## src/rtl/dm_arb_pkg.sv

```systemverilog
// dm_arb_pkg: shared types, default widths and helpers for the data-memory port arbiter
// Contents: dm_arb_state_t (last-owner FSM state), DM_AW/DM_DW defaults,
//   cnt_w(limit) giving the width needed to hold 0..limit.
package dm_arb_pkg;

    typedef enum logic [1:0] {ST_IDLE, ST_A, ST_B, ST_BLOCK} dm_arb_state_t;

    localparam int DM_AW = 5;
    localparam int DM_DW = 32;

    function automatic int cnt_w(input int limit);
        return $clog2(limit + 1);
    endfunction

endpackage

```

## src/rtl/dm_arb_starve_ctr.sv

```systemverilog
// dm_arb_starve_ctr: saturating count of consecutive cycles port A waits without a grant
// Ports:
//   clk, rst_n      clock, asynchronous active-low reset
//   a_req, a_gnt    port A request and grant for the current cycle
//   cnt             current count, saturates at LIMIT
//   at_limit        cnt has reached LIMIT
module dm_arb_starve_ctr
    import dm_arb_pkg::*;
#(
    parameter int LIMIT = 8,
    parameter int W     = cnt_w(LIMIT)
) (
    input  logic         clk,
    input  logic         rst_n,
    input  logic         a_req,
    input  logic         a_gnt,
    output logic [W-1:0] cnt,
    output logic         at_limit
);

    assign at_limit = cnt == W'(LIMIT);

    always_ff @(posedge clk or negedge rst_n) begin
        if (!rst_n)
            cnt <= '0;
        else if (!a_req || a_gnt)
            cnt <= '0;
        else if (!at_limit)
            cnt <= cnt + 1'b1;
    end

endmodule

```

## src/rtl/dm_port_arbiter.sv

```systemverilog
// dm_port_arbiter: shares the single-port data memory between the CPU (A) and debug/DMA loader (B)
// Ports:
//   clk, rst_n                      clock, asynchronous active-low reset
//   a_req/a_we/a_addr/a_wdata       port A request (held until a_gnt)
//   a_gnt, a_rvalid, a_rdata        A grant (combinational), 1-cycle read response
//   b_req/b_we/b_addr/b_wdata, b_gnt, b_rvalid, b_rdata   same for port B
//   b_lock                          B asks to keep ownership across successive grants
//   b_lock_lost                     1-cycle pulse after the starvation guard broke a B lock
//   dm_addr, dm_wd, dm_we           drive to the memory
//   dm_rd                           combinational read data from the memory
// Build option: DM_ARB_RR_EN makes simultaneous requests alternate instead of favouring A.
module dm_port_arbiter
    import dm_arb_pkg::*;
#(
    parameter int AW           = DM_AW,
    parameter int DW           = DM_DW,
    parameter int STARVE_LIMIT = 8
) (
    input  logic          clk,
    input  logic          rst_n,
    input  logic          a_req,
    input  logic          a_we,
    input  logic [AW-1:0] a_addr,
    input  logic [DW-1:0] a_wdata,
    output logic          a_gnt,
    output logic          a_rvalid,
    output logic [DW-1:0] a_rdata,
    input  logic          b_req,
    input  logic          b_we,
    input  logic [AW-1:0] b_addr,
    input  logic [DW-1:0] b_wdata,
    output logic          b_gnt,
    output logic          b_rvalid,
    output logic [DW-1:0] b_rdata,
    input  logic          b_lock,
    output logic          b_lock_lost,
    output logic [AW-1:0] dm_addr,
    output logic [DW-1:0] dm_wd,
    output logic          dm_we,
    input  logic [DW-1:0] dm_rd
);

    localparam int CW = cnt_w(STARVE_LIMIT);

    dm_arb_state_t state, state_nxt;
    logic [CW-1:0] starve_cnt;
    logic          starve_hit;
    logic          lock_hold;
    logic          lock_break;
    logic          b_wins_both;

    dm_arb_starve_ctr #(.LIMIT(STARVE_LIMIT), .W(CW)) u_starve (
        .clk      (clk),
        .rst_n    (rst_n),
        .a_req    (a_req),
        .a_gnt    (a_gnt),
        .cnt      (starve_cnt),
        .at_limit (starve_hit)
    );

    always_comb begin
        lock_hold  = state == ST_BLOCK && b_req && b_lock && !starve_hit;
        lock_break = state == ST_BLOCK && starve_hit && a_req;
`ifdef DM_ARB_RR_EN
        b_wins_both = state == ST_A;
`else
        b_wins_both = 1'b0;
`endif
        // lock_hold and lock_break are exclusive via starve_hit; outside them
        // the tie between two requesters is settled by b_wins_both
        a_gnt     = !lock_hold && (lock_break || (a_req && !(b_req && b_wins_both)));
        b_gnt     = !lock_break && (lock_hold || (b_req && !(a_req && !b_wins_both)));
        state_nxt = a_gnt ? ST_A : b_gnt ? (b_lock ? ST_BLOCK : ST_B) : ST_IDLE;
        dm_we     = a_gnt ? a_we : b_gnt && b_we;
        dm_addr   = a_gnt ? a_addr : b_gnt ? b_addr : '0;
        dm_wd     = a_gnt ? a_wdata : b_gnt ? b_wdata : '0;
    end

    always_ff @(posedge clk or negedge rst_n) begin
        if (!rst_n) begin
            state       <= ST_IDLE;
            a_rvalid    <= 1'b0;
            b_rvalid    <= 1'b0;
            a_rdata     <= '0;
            b_rdata     <= '0;
            b_lock_lost <= 1'b0;
        end else begin
            state       <= state_nxt;
            a_rvalid    <= a_gnt && !a_we;
            b_rvalid    <= b_gnt && !b_we;
            b_lock_lost <= lock_break;
            if (a_gnt && !a_we)
                a_rdata <= dm_rd;
            if (b_gnt && !b_we)
                b_rdata <= dm_rd;
        end
    end

endmodule
```

## config.mk

```make
export PLATFORM = ihp-sg13g2
export DESIGN_NAME = dm_port_arbiter
export DESIGN_NICKNAME = d
export VERILOG_FILES = /design/src/rtl/dm_arb_pkg.sv /design/src/rtl/dm_arb_starve_ctr.sv /design/src/rtl/dm_port_arbiter.sv
export SDC_FILE = /design/constraint.sdc
export NUM_CORES = 1
export LEC_CHECK = 0
export BUFFER_PORTS_ARGS = -buffer_cell sg13g2_buf_2
export CORE_AREA = 20 20 172 175
export DETAILED_ROUTE_END_ITERATION = 8
export DIE_AREA = 0 0 192 195
export GPL_TIMING_DRIVEN = 0
export PLACE_DENSITY = 0.6
export REMOVE_ABC_BUFFERS = 1
export SLEW_MARGIN = 20
export SYNTH_ARGS = -nofsm -noshare
export SYNTH_HDL_FRONTEND = slang
export SYNTH_SLANG_ARGS = --single-unit
```

## constraint.sdc

```tcl
create_clock -name clk -period 1.4 [get_ports clk]
set_input_delay 0.28 -clock clk [delete_from_list [all_inputs] [get_ports clk]]
set_output_delay 0.28 -clock clk [all_outputs]
set_load 0.05 [all_outputs]
```

======== Word level (Yosys, flattened, before mapping) ========
Cells that the tools add are included.
word-level totals
  register bits ........................... 73
  bits of input ports ..................... 113
  output and inout port bits .............. 107
  logic and storage cells ................. 41
cells by class
  add/sub/neg operators ................... 1
  equal/unequal tests ..................... 3
  mux-type cells .......................... 10
  reduce and logical (&&, ||, !) cells .... 20
operators by type and width
  cell                                                   count
  2-to-1 mux 32 bit                                      2
  logical AND 1 bit                                      11
  2-to-1 mux 5 bit                                       2
  2-to-1 mux 4 bit                                       2
  zero test 1 bit                                        6
  adder 4 x 1 -> 4 bit, second input constant            1
  equality test 4 bit, second input constant             1
  2-to-1 mux 2 bit                                       2
  logical OR 1 bit                                       3
  equality test 2 bit, second input constant             1
  2-to-1 mux 1 bit                                       2
  inequality test 2 x 1 -> 1 bit, second input constant  1

======== Longest topological paths before layout ========
Gate-level depths: netlist of run 1.
  word-level depth ........................ 8
  mapped depth ............................ 8

======== By module ========
Synthesis of run 1 repeated with hierarchy kept, for this count alone.
second synthesis, totals
  cell total of the unflattened synthesis .. 297
  area total of the unflattened synthesis .. 6152.6 µm²
modules (own cells, without submodules)
  module             instances  cells an instance  area each (µm²)  sequential area each (µm²)
  dm_port_arbiter    1          280                5824.2           3380.2
  dm_arb_starve_ctr  1          17                 328.4            196.0

======== Least setup slack after synthesis of run 1 ========
OpenSTA, ideal clock, no wires.
  path type ............................... input to output
  from .................................... input port b_req
  to ...................................... output port dm_wd[23]
  arrival time ............................ 1.388 ns
  path slack .............................. -0.268 ns
  cell stages on the path ................. 8
  cells stage by stage .................... buf_8 -> nand4_1 -> a21o_1 -> buf_2 -> and2_1 -> buf_1 -> buf_2 -> o21ai_1
on the way
  elaborated cells on any way between the ends .. 10
  classes of those cells .................. mux (2); reduce/logical (8)
RTL lines
  what                             RTL line               text
  start: declaration               dm_port_arbiter.sv:28  input logic b_req,
  logical AND 1 bit (3 in series)  dm_port_arbiter.sv:62  lock_hold = state == ST_BLOCK && b_req && b_lock && !starve_hit;
  zero test 1 bit                  dm_port_arbiter.sv:71  a_gnt = !lock_hold && (lock_break || (a_req && !(b_req && b_wins_both)));
  logical AND 1 bit                dm_port_arbiter.sv:71
  named net a_gnt                  dm_port_arbiter.sv:25  output logic a_gnt,
  2-to-1 mux 32 bit                dm_port_arbiter.sv:76  dm_wd = a_gnt ? a_wdata : b_gnt ? b_wdata : '0;
  end: declaration                 dm_port_arbiter.sv:38  output logic [DW-1:0] dm_wd,
The timed path passes the listed nets, and every way through them passes these cells.

======== Worst setup path in the final report of run 1 ========
  from .................................... register state[0]
  to ...................................... output port dm_wd[29]
on the way
  cells in the longest elaborated chain, start to end .. 8
  elaborated cells on any way between the ends .. 14
  classes of those cells .................. eq/ne (1); mux (2); reduce/logical (11)
ends and longest elaborated chain
  what                             RTL line                                      text
  start: declaration               dm_port_arbiter.sv:45                         dm_arb_state_t state, state_nxt;
  start signal: assignment         dm_port_arbiter.sv:88                         state <= state_nxt;
  equality test 2 bit (*)          dm_port_arbiter.sv:62, dm_port_arbiter.sv:63
  logical AND 1 bit (3 in series)  dm_port_arbiter.sv:62
  logical OR 1 bit                 dm_port_arbiter.sv:72                         b_gnt = !lock_break && (lock_hold || (b_req && !(a_req && !b_wins_both)));
  logical AND 1 bit                dm_port_arbiter.sv:72
  2-to-1 mux 32 bit                dm_port_arbiter.sv:76
  2-to-1 mux 32 bit (*)            dm_port_arbiter.sv:76
Mark *: on every way between the ends. The rest lies on a longest branch, timed or not.

==> metrics.yaml, run 1 <==
start_util: 0.275
critical_path.max_stage_delay_ns: 0.18
grt_pass1_wl_mm: 28.0
p_leak_nw: 908
setup_viol: 48
crit_arrival_ns: 1.47
synth_area_mm2: 0.00630
grt_max_degree: 17
ys_ff_latch: 73
slew_violations: 0
clk_pin_slew_ns: 0.03
rsz0062_at_grt: "yes"
endpoint_kind: "output port"
power_density_mw_per_mm2: 743
synth_ff_type: "dfrbpq_1"
switchingPower_mw: 1.86
wl_metal2_mm: 9.41
taps: 0
drive_gt1_frac: 0.469
crit_top_cell: "buf_8"
swShare: 0.252
finalCritPeriodShare: 1.25
first_pass_iters: 4
finalInstanceArea_mm2: 0.00994
via_per_inst: 5.54
p_int_mw: 5.52
crit_path_max_fanout: 8
num_vias: 3244
drt_iter0_drc: 170
ys_seq_area_frac: 0.567
core_region_area_mm2: 0.0229
antenna_found_initial: 0
io_buffer_count: 219
grt.overflow.total: 0
place_hpwl_mm: 15.7
rows: 40
synthCells: 305
nets: 694
grt_pass1_vias: 3558
relSlewSlack: 0.905
clock-sinks: 73
cts_root_buf: "buf_8"
worstMarginPinSlew_ns: 0.237
muxShareOfSynthArea: 0.184
numCtsBuffers: 17
drv_fanout: 1
max_freq_mhz: 572
clockBufferDepth: 2
finalWeightedCongestion: 0.659
wire_per_inst_um: 33.5
die_w_um: 192
cts_tree: "built"
ir_worst_vdd_mv: 5.95
route.metal3.wl_mm: 10.2
synth_xor_area_frac: 0.00461
totalWireLength_mm: 19.7
synth_comb_area_leader: "multiplexers"
finClkSkew_ns: 0.00714
synth-simple-area-share: 0.127
drc: 0
detail-route-antenna-nets: 0
start_kind: "flip-flop"
die_area_mm2: 0.0374
syn_area_per_cell_um2: 20.7
hp-class: "input pin to flip-flop"
route.metal4.wl_um: 91
h-tree-depth: 4
fin_crit_ns: 1.75
clkLatencyLatePin_ns: 0.29
power.share.clock: 0.330
n_antenna_cell: 0
power_frac_comb: 0.224
yosys_warnings: 1
outcome: "finished with violations"
pin_count: 220
die_h_um: 195
hold_viol: 0
placed_area_mm2: 0.00834
total_power_mw: 7.39
critPathKind: "flip-flop to output port"
synth.distinct_cells: 23
violations: "max-fanout violations, negative setup slack"
top_layer: "Metal4"
fin_setup_tns_ns: -12.34
syn_to_final_growth_pct: 57.8
setup_ws_ns: -0.349
synth-compound-area-share: 0.0633
pwr-share-seq: 0.447
crit_required_ns: 1.12
crit_chain: "nand4_1 -> a21o_2 -> buf_8 -> buf_8 -> and2_2 -> buf_8 -> buf_16 -> o21ai_1 -> buf_4"
grt_usage: 0.0679
hold_buffers: 0
crit_path_top_delay_cell: "dfrbpq_1"
cap_violations: 0
routing by layer:
layer,vias to the layer above,track usage
Metal4,0,0
Metal1,1690,-
Metal5,-,0
Metal3,26,0.124
Metal2,1528,0.150
synthesized netlist by cell type (all sizes together), types with 2 or more instances:
library cell	count	area [µm²]
dfrbpq	73	3580
and2	4	36.3
and4	2	29.0
nor2b	4	36.3
nor2	3	21.8
a21oi	4	41.7
mux2	64	1160
nand2	39	283
buf	27	332
o21ai	38	345
nand3	39	354
flip-flops by register name (all words and copies together) (netlist names):
| register | cells |
|---|---|
| a_rvalid | 1 |
| state | 2 |
| b_lock_lost | 1 |
| u_starve.cnt | 4 |
| b_rvalid | 1 |
| b_rdata | 32 |
| a_rdata | 32 |
through the flow:
| stage | setup WS [ns] | util | hold slack, ns | instances |
|---|---|---|---|---|
| after floorplan | -0.875 | - | 0.295 | 278 |
| after global placement | -1.39 | 0.347 | 0.308 | 497 |
| after detailed placement | -1.00 | 0.363 | 0.309 | 549 |
| after CTS | -0.361 | 0.424 | 0.165 | 580 |
| after global routing | -0.424 | 0.434 | 0.157 | 586 |
| final | -0.349 | 0.434 | 0.182 | 586 |
power groups by stage:
| stage | sequential [mW] | combinational (mW) | clock [mW] |
|---|---|---|---|
| after floorplan | 3.83 | 0.419 | 0 |
| after global placement | 3.31 | 1.51 | 0 |
| after detailed placement | 3.32 | 1.53 | 0 |
| after CTS | 3.30 | 1.64 | 2.47 |
| after global routing | 3.32 | 1.73 | 2.54 |
| final | 3.30 | 1.65 | 2.44 |
kinds of logic (layout without fill, tap and decap cells):
group | Yosys count | count (layout)
AO/OA/AOI/OAI | 43 | 43
XOR/XNOR | 2 | 2
buffers and inverters | 28 | 309
multiplexers | 64 | 64
AND/OR/NAND/NOR | 95 | 95
flip-flops | 73 | 73
final cells by class:
cell class / instances / area, µm²
inverter: 1 / 5.44
multi-input combinational: 204 / 2410
clock inverter: 7 / 38.1
fill: 1354 / 13000
clock buffer: 17 / 749
timing repair buffer: 284 / 3160
sequential: 73 / 3580
path summary, 6_finish.rpt:
path | depth (start not counted) | slack (ns) | endpoint | start
min in group asynchronous | 3 | 0.44 | b_rdata[3] | rst_n
max reg2reg | 11 | -0.02 | b_rdata[29] | state[0]
max | 9 | -0.35 | dm_wd[29] | state[0]
min | 2 | 0.18 | b_rdata[12] | dm_rd[12]
min reg2reg | 2 | 0.32 | u_starve.cnt[3] | u_starve.cnt[3]
max in group asynchronous | 5 | 0.41 | b_rdata[21] | rst_n
worst max-delay path: cells and delay by family (launching register included):
family	cells	cell delay, ns
compound gates	2	0.28
simple gates	2	0.22
flops	1	0.18
buf+inv	5	0.50
placed cells by master (no fill, tap or decap):
cell type,netlist,layout
a21o_2,0,1
a21oi_1,3,3
a21oi_2,1,1
and2_1,4,2
and2_2,0,2
and4_1,2,2
buf_1,11,36
buf_16,0,21
buf_2,8,183
buf_4,1,44
buf_8,7,17
dfrbpq_1,73,70
dfrbpq_2,0,3
inv_1,1,8
mux2_1,64,64
nand2_1,39,39
nand2b_1,1,1
nand3_1,39,39
nand4_1,1,1
nor2_1,3,2
nor2_2,0,1
nor2b_1,4,2
nor2b_2,0,2
nor4_1,1,1
o21ai_1,38,38
or2_1,1,1
xnor2_1,1,1
xor2_1,1,1
repair_timing:
| action | in CTS | in global routing |
|---|---|---|
| setup endpoints to repair | 107 | 89 |
| resized for setup | 96 | 17 |
| setup buffers | 11 | 6 |
| pin swaps | 24 | 9 |
Note: power is estimated with default switching activity, not from simulation.
==> inputs of run 2 (changes only) <==
- PLACE_DENSITY: 0.6 -> unset
- PLACE_DENSITY_LB_ADDON: unset -> 0.12
==> run 2 against run 1 <==
  * Hold slack is essentially flat
  * Register-to-register slack better by 0.03 ns
  * Critical path depth is 2 higher
  * Global-route usage grew 0.052 points
  * Count of clock-buffer cells in the layout stayed put
  * Critical endpoint is now dm_wd[23]
  * Non-clock buffer count up 12
  * The flow still finishes with violations (max-fanout violations, negative setup slack)
  * First-iteration DRC count decreased by 41%
  * Via count down 1.4%
  * Final area increased by 1.6%
  * Clock skew about the same
==> metrics.yaml, run 2 (synthesis gave the netlist of run 1 again) <==
violations: "max-fanout violations, negative setup slack"
route.metal3.wl_mm: 10.9  # +6.8%
worstMarginPinSlew_ns: 0.239  # +0.00168 ns
crit_path_top_delay_cell: "a21o_2"
crit_top_cell: "buf_8"
fin_crit_ns: 1.71  # -0.0353 ns
power.share.clock: 0.331  # about the same
wire_per_inst_um: 32.4  # -3.5%
reg_top3: "a_rdata x32, b_rdata x32, u_starve.cnt x4"
final_core_util: 0.441  # +0.00712
outcome: "finished with violations"
setup_ws_ns: -0.314  # +0.0353 ns
drt_iter0_drc: 100  # -41%
grt_max_degree: 17  # unchanged
swShare: 0.251  # -0.00178
drc: 0  # unchanged
ir_worst_vdd_mv: 10.4  # +74%
die_h_um: 195  # unchanged
place_hpwl_mm: 15.7  # -0.11%
fin_setup_tns_ns: -10.91  # +1.43 ns
setup_viol: 40  # -17%
numCtsBuffers: 17  # unchanged
endpoint: "dm_wd[23]"
rsz0062_at_grt: "yes"
num_vias: 3200  # -1.4%
critPathKind: "input pin to output port"
grt.overflow.total: 0  # unchanged
clk_pin_slew_ns: 0.03  # about the same
die_w_um: 192  # unchanged
worstReg2RegStart: "state[1]"
hp-class: "input pin to flip-flop"
route.metal4.wl_um: 73  # -20%
relSlewSlack: 0.905  # about the same
grt_usage: 0.0684  # +0.000520
syn_to_final_growth_pct: 60.4
hold_viol: 0  # unchanged
switchingPower_mw: 1.85  # -0.68%
crit_path_max_fanout: 8  # unchanged
start_kind: "input pin"
layout_common_cells: "183 x buf_2, 70 x dfrbpq_1, 64 x mux2_1"
finalWeightedCongestion: 0.640  # -2.9%
die_area_mm2: 0.0374  # unchanged
fill_cells: 1391  # +2.7%
rows: 40  # unchanged
core_region_area_mm2: 0.0229  # unchanged
crit_start: "b_req"
clockBufferDepth: 2  # unchanged
pwr-share-seq: 0.446  # about the same
grt_pass1_wl_mm: 27.7  # -0.95%
p_int_mw: 5.54  # +0.27%
finalCritPeriodShare: 1.22  # -0.0252
drive_gt1_frac: 0.458  # -0.0111
endpoint_kind: "output port"
via_per_inst: 5.35  # -3.3%
dp.cells: 548  # -0.18%
cts_tree: "built"
detail-route-antenna-nets: 0  # unchanged
worstReg2RegEnd: "b_rdata[15]"
first_pass_iters: 4  # unchanged
totalWireLength_mm: 19.4  # -1.6%
power_density_mw_per_mm2: 731  # -1.6%
worstRegToRegCells: 10  # -1
h-tree-depth: 4  # unchanged
slew_violations: 0  # unchanged
pin_count: 220  # unchanged
grt_pass1_vias: 3655  # +2.7%
max_freq_mhz: 584  # +2.1%
finClkSkew_ns: 0.00705  # -0.0000926 ns
taps: 0  # unchanged
instances_no_fill: 598  # +2.0%
antenna_found_initial: 0  # unchanged
start_util: 0.275  # unchanged
clock-sinks: 73  # unchanged
hp-start: "dm_rd[5]"
io_buffer_count: 219  # unchanged
wl_metal2_mm: 8.43  # -10%
clkLatencyLatePin_ns: 0.29  # about the same
holdWs_ns: 0.182  # -0.0000940 ns
n_antenna_cell: 0  # unchanged
nets: 706  # +1.7%
crit_arrival_ns: 1.43  # -0.04 ns
p_leak_nw: 892  # -1.8%
power_frac_comb: 0.223  # about the same
final_common_cell: "buf_2"
drv_fanout: 1  # unchanged
critical_path.max_stage_delay_ns: 0.19  # about the same
crit_chain: "buf_8 -> buf_8 -> buf_8 -> nand4_1 -> a21o_2 -> buf_8 -> and2_2 -> buf_8 -> buf_16 -> o21ai_1 -> buf_4"
hold_buffers: 0  # unchanged
r2r_slack_ns: 0.01  # +0.03 ns
cap_violations: 0  # unchanged
cts_root_buf: "buf_8"
pre_cts_slack_ns: -1.02  # -0.0214 ns
crit_required_ns: 1.12  # about the same
==> run 2: through the flow <==
stage,power (mW),area (µm²)
final,7.39,10100
after global placement,4.83,7960
after floorplan,4.25,5970
after CTS,7.45,9940
after global routing,7.64,10100
after detailed placement,4.85,8330
==> run 2: worst max-delay path, delay by kind of cell <==
kind                   cells  cell delay, ns
AO/OA/AOI/OAI              2            0.30
buffers and inverters      7            0.63
AND/OR/NAND/NOR            2            0.22
==> run 2: cell type report <==
| type | count | area [µm²] | share of cell area |
|---|---|---|---|
| clock buffers | 17 | 749 | 0.0741 |
| clock inverters | 7 | 38.1 | 0.00377 |
| inverters | 1 | 5.44 | 0.000539 |
| multi-input cells | 204 | 2400 | 0.238 |
| flip-flops and latches | 73 | 3580 | 0.354 |
| repair buffers | 296 | 3330 | 0.330 |
==> run 2: worst min-delay path by stage <==
| stage | endpoint | slack (ns) | cells past startpoint |
|---|---|---|---|
| floorplan | u_starve.cnt[3] | 0.29 | 2 |
| global route | a_rdata[5] | 0.16 | 2 |
| detailed placement | b_rdata[20] | 0.31 | 1 |
| finish | a_rdata[5] | 0.18 | 2 |
| CTS | b_rdata[31] | 0.16 | 2 |
| global placement | a_rdata[24] | 0.31 | 1 |
==> run 2: what timing repair did <==
| item | CTS | global route |
|---|---|---|
| endpoints found under the setup margin | 107 | 82 |
| endpoints found under the hold margin | 0 | 0 |
| pin swaps | 40 | 7 |
| resized for setup | 114 | 7 |
| setup buffers | 12 | 15 |
==> run 2: routing by layer <==
layer,share of wire,GRT usage,vias to the layer above
Metal2,0.44,0.133,1476
Metal5,0,0,-
Metal1,-,-,1710
Metal3,0.56,0.139,14
Metal4,0.0038,0,0
==> run 2: power by group through the flow <==
stage | Sequential [mW] | Clock (mW) | Combinational [mW]
after global placement | 3.31 | 0 | 1.51
after floorplan | 3.83 | 0 | 0.419
final | 3.29 | 2.45 | 1.65
after global routing | 3.32 | 2.58 | 1.74
after CTS | 3.30 | 2.49 | 1.65
after detailed placement | 3.32 | 0 | 1.53
==> inputs of run 3 (changes only) <==
- CORE_AREA: 20 20 172 175 -> 20 20 170 173
- DIE_AREA: 0 0 192 195 -> 0 0 190 193
- RECOVER_POWER: unset -> 100
- SYNTH_HIERARCHICAL: unset -> 1
==> run 3 against run 2 <==
  * The run still ends with max-fanout violations, negative setup slack unresolved
  * Critical path depth is the same
  * Largest cell class is now buffers
  * Global-route usage barely moved
  * Fmax decreased by 4.1%
  * Power up 1.1%
  * Critical endpoint is now dm_wd[15]
  * Clock skew is 0.0043 ns lower
==> metrics.yaml, run 3 <==
final_common_cell: "buf_2"
via_per_inst: 5.24  # -2.1%
synthTopCellsByCount: "73 x dfrbpq_1, 64 x mux2_1, 41 x inv_1"
clkLatencyLatePin_ns: 0.29  # about the same
holdWs_ns: 0.184  # +0.00250 ns
route.metal3.wl_mm: 10.1  # -7.2%
yosys_warnings: 4  # +3
metal2_usage: 0.144  # +0.0104
clock-sinks: 73  # unchanged
crit_arrival_ns: 1.51  # +0.08 ns
worstRegToRegCells: 14  # +4
synth.most_common_cell: "dfrbpq_1"
num_vias: 3113  # -2.7%
drive_gt1_frac: 0.476  # +0.0182
ys_ff_latch: 73  # unchanged
hold_viol: 0  # unchanged
route.metal4.wl_um: 127  # +74%
ir_worst_vdd_mv: 7.16  # -31%
pwr-share-seq: 0.443  # -0.003
die_w_um: 190  # -1.0%
die_h_um: 193  # -1.0%
numCtsBuffers: 17  # unchanged
synth_area_leaders: "dfrbpq_1 58%, mux2_1 19%, o21ai_1 5.9%"
grt.overflow.total: 0  # unchanged
wl_metal2_mm: 8.22  # -2.5%
busiest_layer: "Metal2"
reg_top3: "a_rdata x32, b_rdata x32, u_starve/cnt x4"
drv_fanout: 1  # unchanged
whs_endpoint: "a_rdata[15]"
start_util: 0.279  # +0.00384
synth_ff_type: "dfrbpq_1"
n_antenna_cell: 0  # unchanged
grt_usage: 0.0681  # -0.000362
critPathKind: "flip-flop to output port"
total_power_mw: 7.47  # +1.1%
yosys.area.top_type: "dfrbpq_1"
swShare: 0.249  # -0.00135
setup_ws_ns: -0.387  # -0.0730 ns
crit_required_ns: 1.12  # about the same
die_area_mm2: 0.0367  # -2.1%
io_buffer_count: 219  # unchanged
p_leak_nw: 840  # -5.8%
hold_depth: 2  # unchanged
fin_crit_ns: 1.79  # +0.0730 ns
ys_seq_area_frac: 0.581  # +0.0139
finClkSkew_ns: 0.00280  # -0.00425 ns
clk_pin_slew_ns: 0.03  # about the same
taps: 0  # unchanged
synth_top_area_share: 0.581  # +0.0139
violations: "max-fanout violations, negative setup slack"
clockBufferDepth: 2  # unchanged
p_int_mw: 5.61  # +1.2%
setup_viol: 72  # +80%
r2r_slack_ns: -0.14  # -0.15 ns
cap_violations: 0  # unchanged
endpoint_kind: "output port"
relSlewSlack: 0.906  # about the same
worstMarginPinSlew_ns: 0.237  # -0.00210 ns
syn_to_final_growth_pct: 67.0
layout_common_cells: "184 x buf_2, 71 x dfrbpq_1, 64 x mux2_1"
pre_cts_slack_ns: -0.957  # +0.0649 ns
antenna_found_initial: 0  # unchanged
slew_violations: 0  # unchanged
cts_root_buf: "buf_8"
metal4_usage: 0  # unchanged
syn_area_per_cell_um2: 20.7  # +0.24%
pin_count: 220  # unchanged
worstReg2RegEnd: "a_rdata[25]"
start_kind: "flip-flop"
grt_max_degree: 17  # unchanged
synth.distinct_cells: 22  # -4.3%
rsz0062_at_grt: "yes"
worstReg2RegStart: "u_starve/cnt[3]"
gr-usage-metal3: 0.129  # -0.00922
synthCells: 297  # -2.6%
core_region_area_mm2: 0.0221  # -3.7%
grt_pass1_vias: 3455  # -5.5%
totalWireLength_mm: 18.5  # -4.6%
drc: 0  # unchanged
outcome: "finished with violations"
power_density_mw_per_mm2: 727  # -0.61%
grt_pass1_wl_mm: 26.8  # -3.4%
hp-start: "dm_rd[15]"
power_frac_comb: 0.231  # +0.008
first_pass_iters: 4  # unchanged
finalCritPeriodShare: 1.28  # +0.0521
hp-class: "input pin to flip-flop"
rows: 39  # -2.5%
finalWeightedCongestion: 0.648  # +1.3%
synth_area_mm2: 0.00615  # -2.4%
wire_per_inst_um: 31.1  # -4.0%
nets: 702  # -0.57%
h-tree-depth: 4  # unchanged
crit_path_max_fanout: 8  # unchanged
cts_tree: "built"
power.share.clock: 0.326  # -0.005
switchingPower_mw: 1.86  # +0.51%
detail-route-antenna-nets: 0  # unchanged
place_hpwl_mm: 14.9  # -4.9%
max_freq_mhz: 560  # -4.1%
drt_iter0_drc: 99  # -1.0%
[run 3: logic make-up (layout without fill, tap and decap cells)]
family / after synthesis / in the layout / share of synthesized area
flops: 73 / 73 / 0.581
mux: 64 / 64 / 0.189
buf+inv: 63 / 360 / 0.0823
simple gates: 54 / 54 / 0.0817
compound gates: 40 / 40 / 0.0590
xor+xnor: 3 / 3 / 0.00708
[run 3: repair_timing]
item / 4_1_cts / 5_1_grt
pin swaps: 32 / 7
hold endpoints to repair: 0 / 0
endpoints found under the setup margin: 106 / 93
hold buffers: 0 / 0
gates resized for setup: 124 / 20
setup buffers: 30 / 3
[run 3: layout make-up]
class | count | area [µm²]
fill | 1288 | 11800
timing repair buffer | 294 | 3590
sequential | 73 | 3580
multi-input combinational | 161 | 2080
clock buffer | 17 | 749
inverter | 42 | 236
clock inverter | 7 | 38.1
[run 3: worst max-delay path, cell delays in order, from the launching register on]
cell      delay, ns
dfrbpq_1       0.17
inv_2          0.04
nor3_2         0.03
nor2b_2        0.08
nand3b_1       0.13
o21ai_1        0.15
buf_8          0.13
buf_8          0.08
buf_8          0.07
nand3_1        0.08
o21ai_1        0.07
buf_4          0.16
[run 3: through the flow]
stage                util  std cells  cell area (µm²)  setup TNS, ns
floorplan               -        276             5880        -183.10
global placement    0.356        495             7860        -286.39
detailed placement  0.371        539             8180         -55.26
CTS                 0.454        591            10000         -18.58
global route        0.465        594            10300         -25.11
finish              0.465        594            10300         -16.60
[run 3: power by group through the flow]
stage / Combinational (mW) / Sequential, mW / Clock, mW
after floorplan: 0.440 / 3.85 / 0
after global placement: 1.55 / 3.33 / 0
after detailed placement: 1.54 / 3.33 / 0
after CTS: 1.71 / 3.32 / 2.47
after global routing: 1.81 / 3.34 / 2.55
final: 1.72 / 3.31 / 2.43
[run 3: how the worst max path moves through the flow]
| stage | to | slack [ns] | startpoint | cells after the start |
|---|---|---|---|---|
| 2_1_floorplan | a_rdata[0] | -2.28 | u_starve/cnt[1] | 6 |
| 3_3_place_gp | a_rdata[26] | -3.59 | b_req | 5 |
| 3_5_place_dp | a_rdata[15] | -0.96 | b_req | 12 |
| 4_1_cts | dm_wd[19] | -0.43 | u_starve/cnt[3] | 11 |
| 5_1_grt | dm_we | -0.51 | u_starve/cnt[3] | 11 |
| 6_report | dm_wd[15] | -0.39 | u_starve/cnt[3] | 11 |
[run 3: per-layer routing]
metal   vias to the layer above  part of all wire
Metal1                     1657                 -
Metal2                     1408              0.45
Metal3                       42              0.55
Metal4                        6            0.0069
Metal5                        -            0.0028
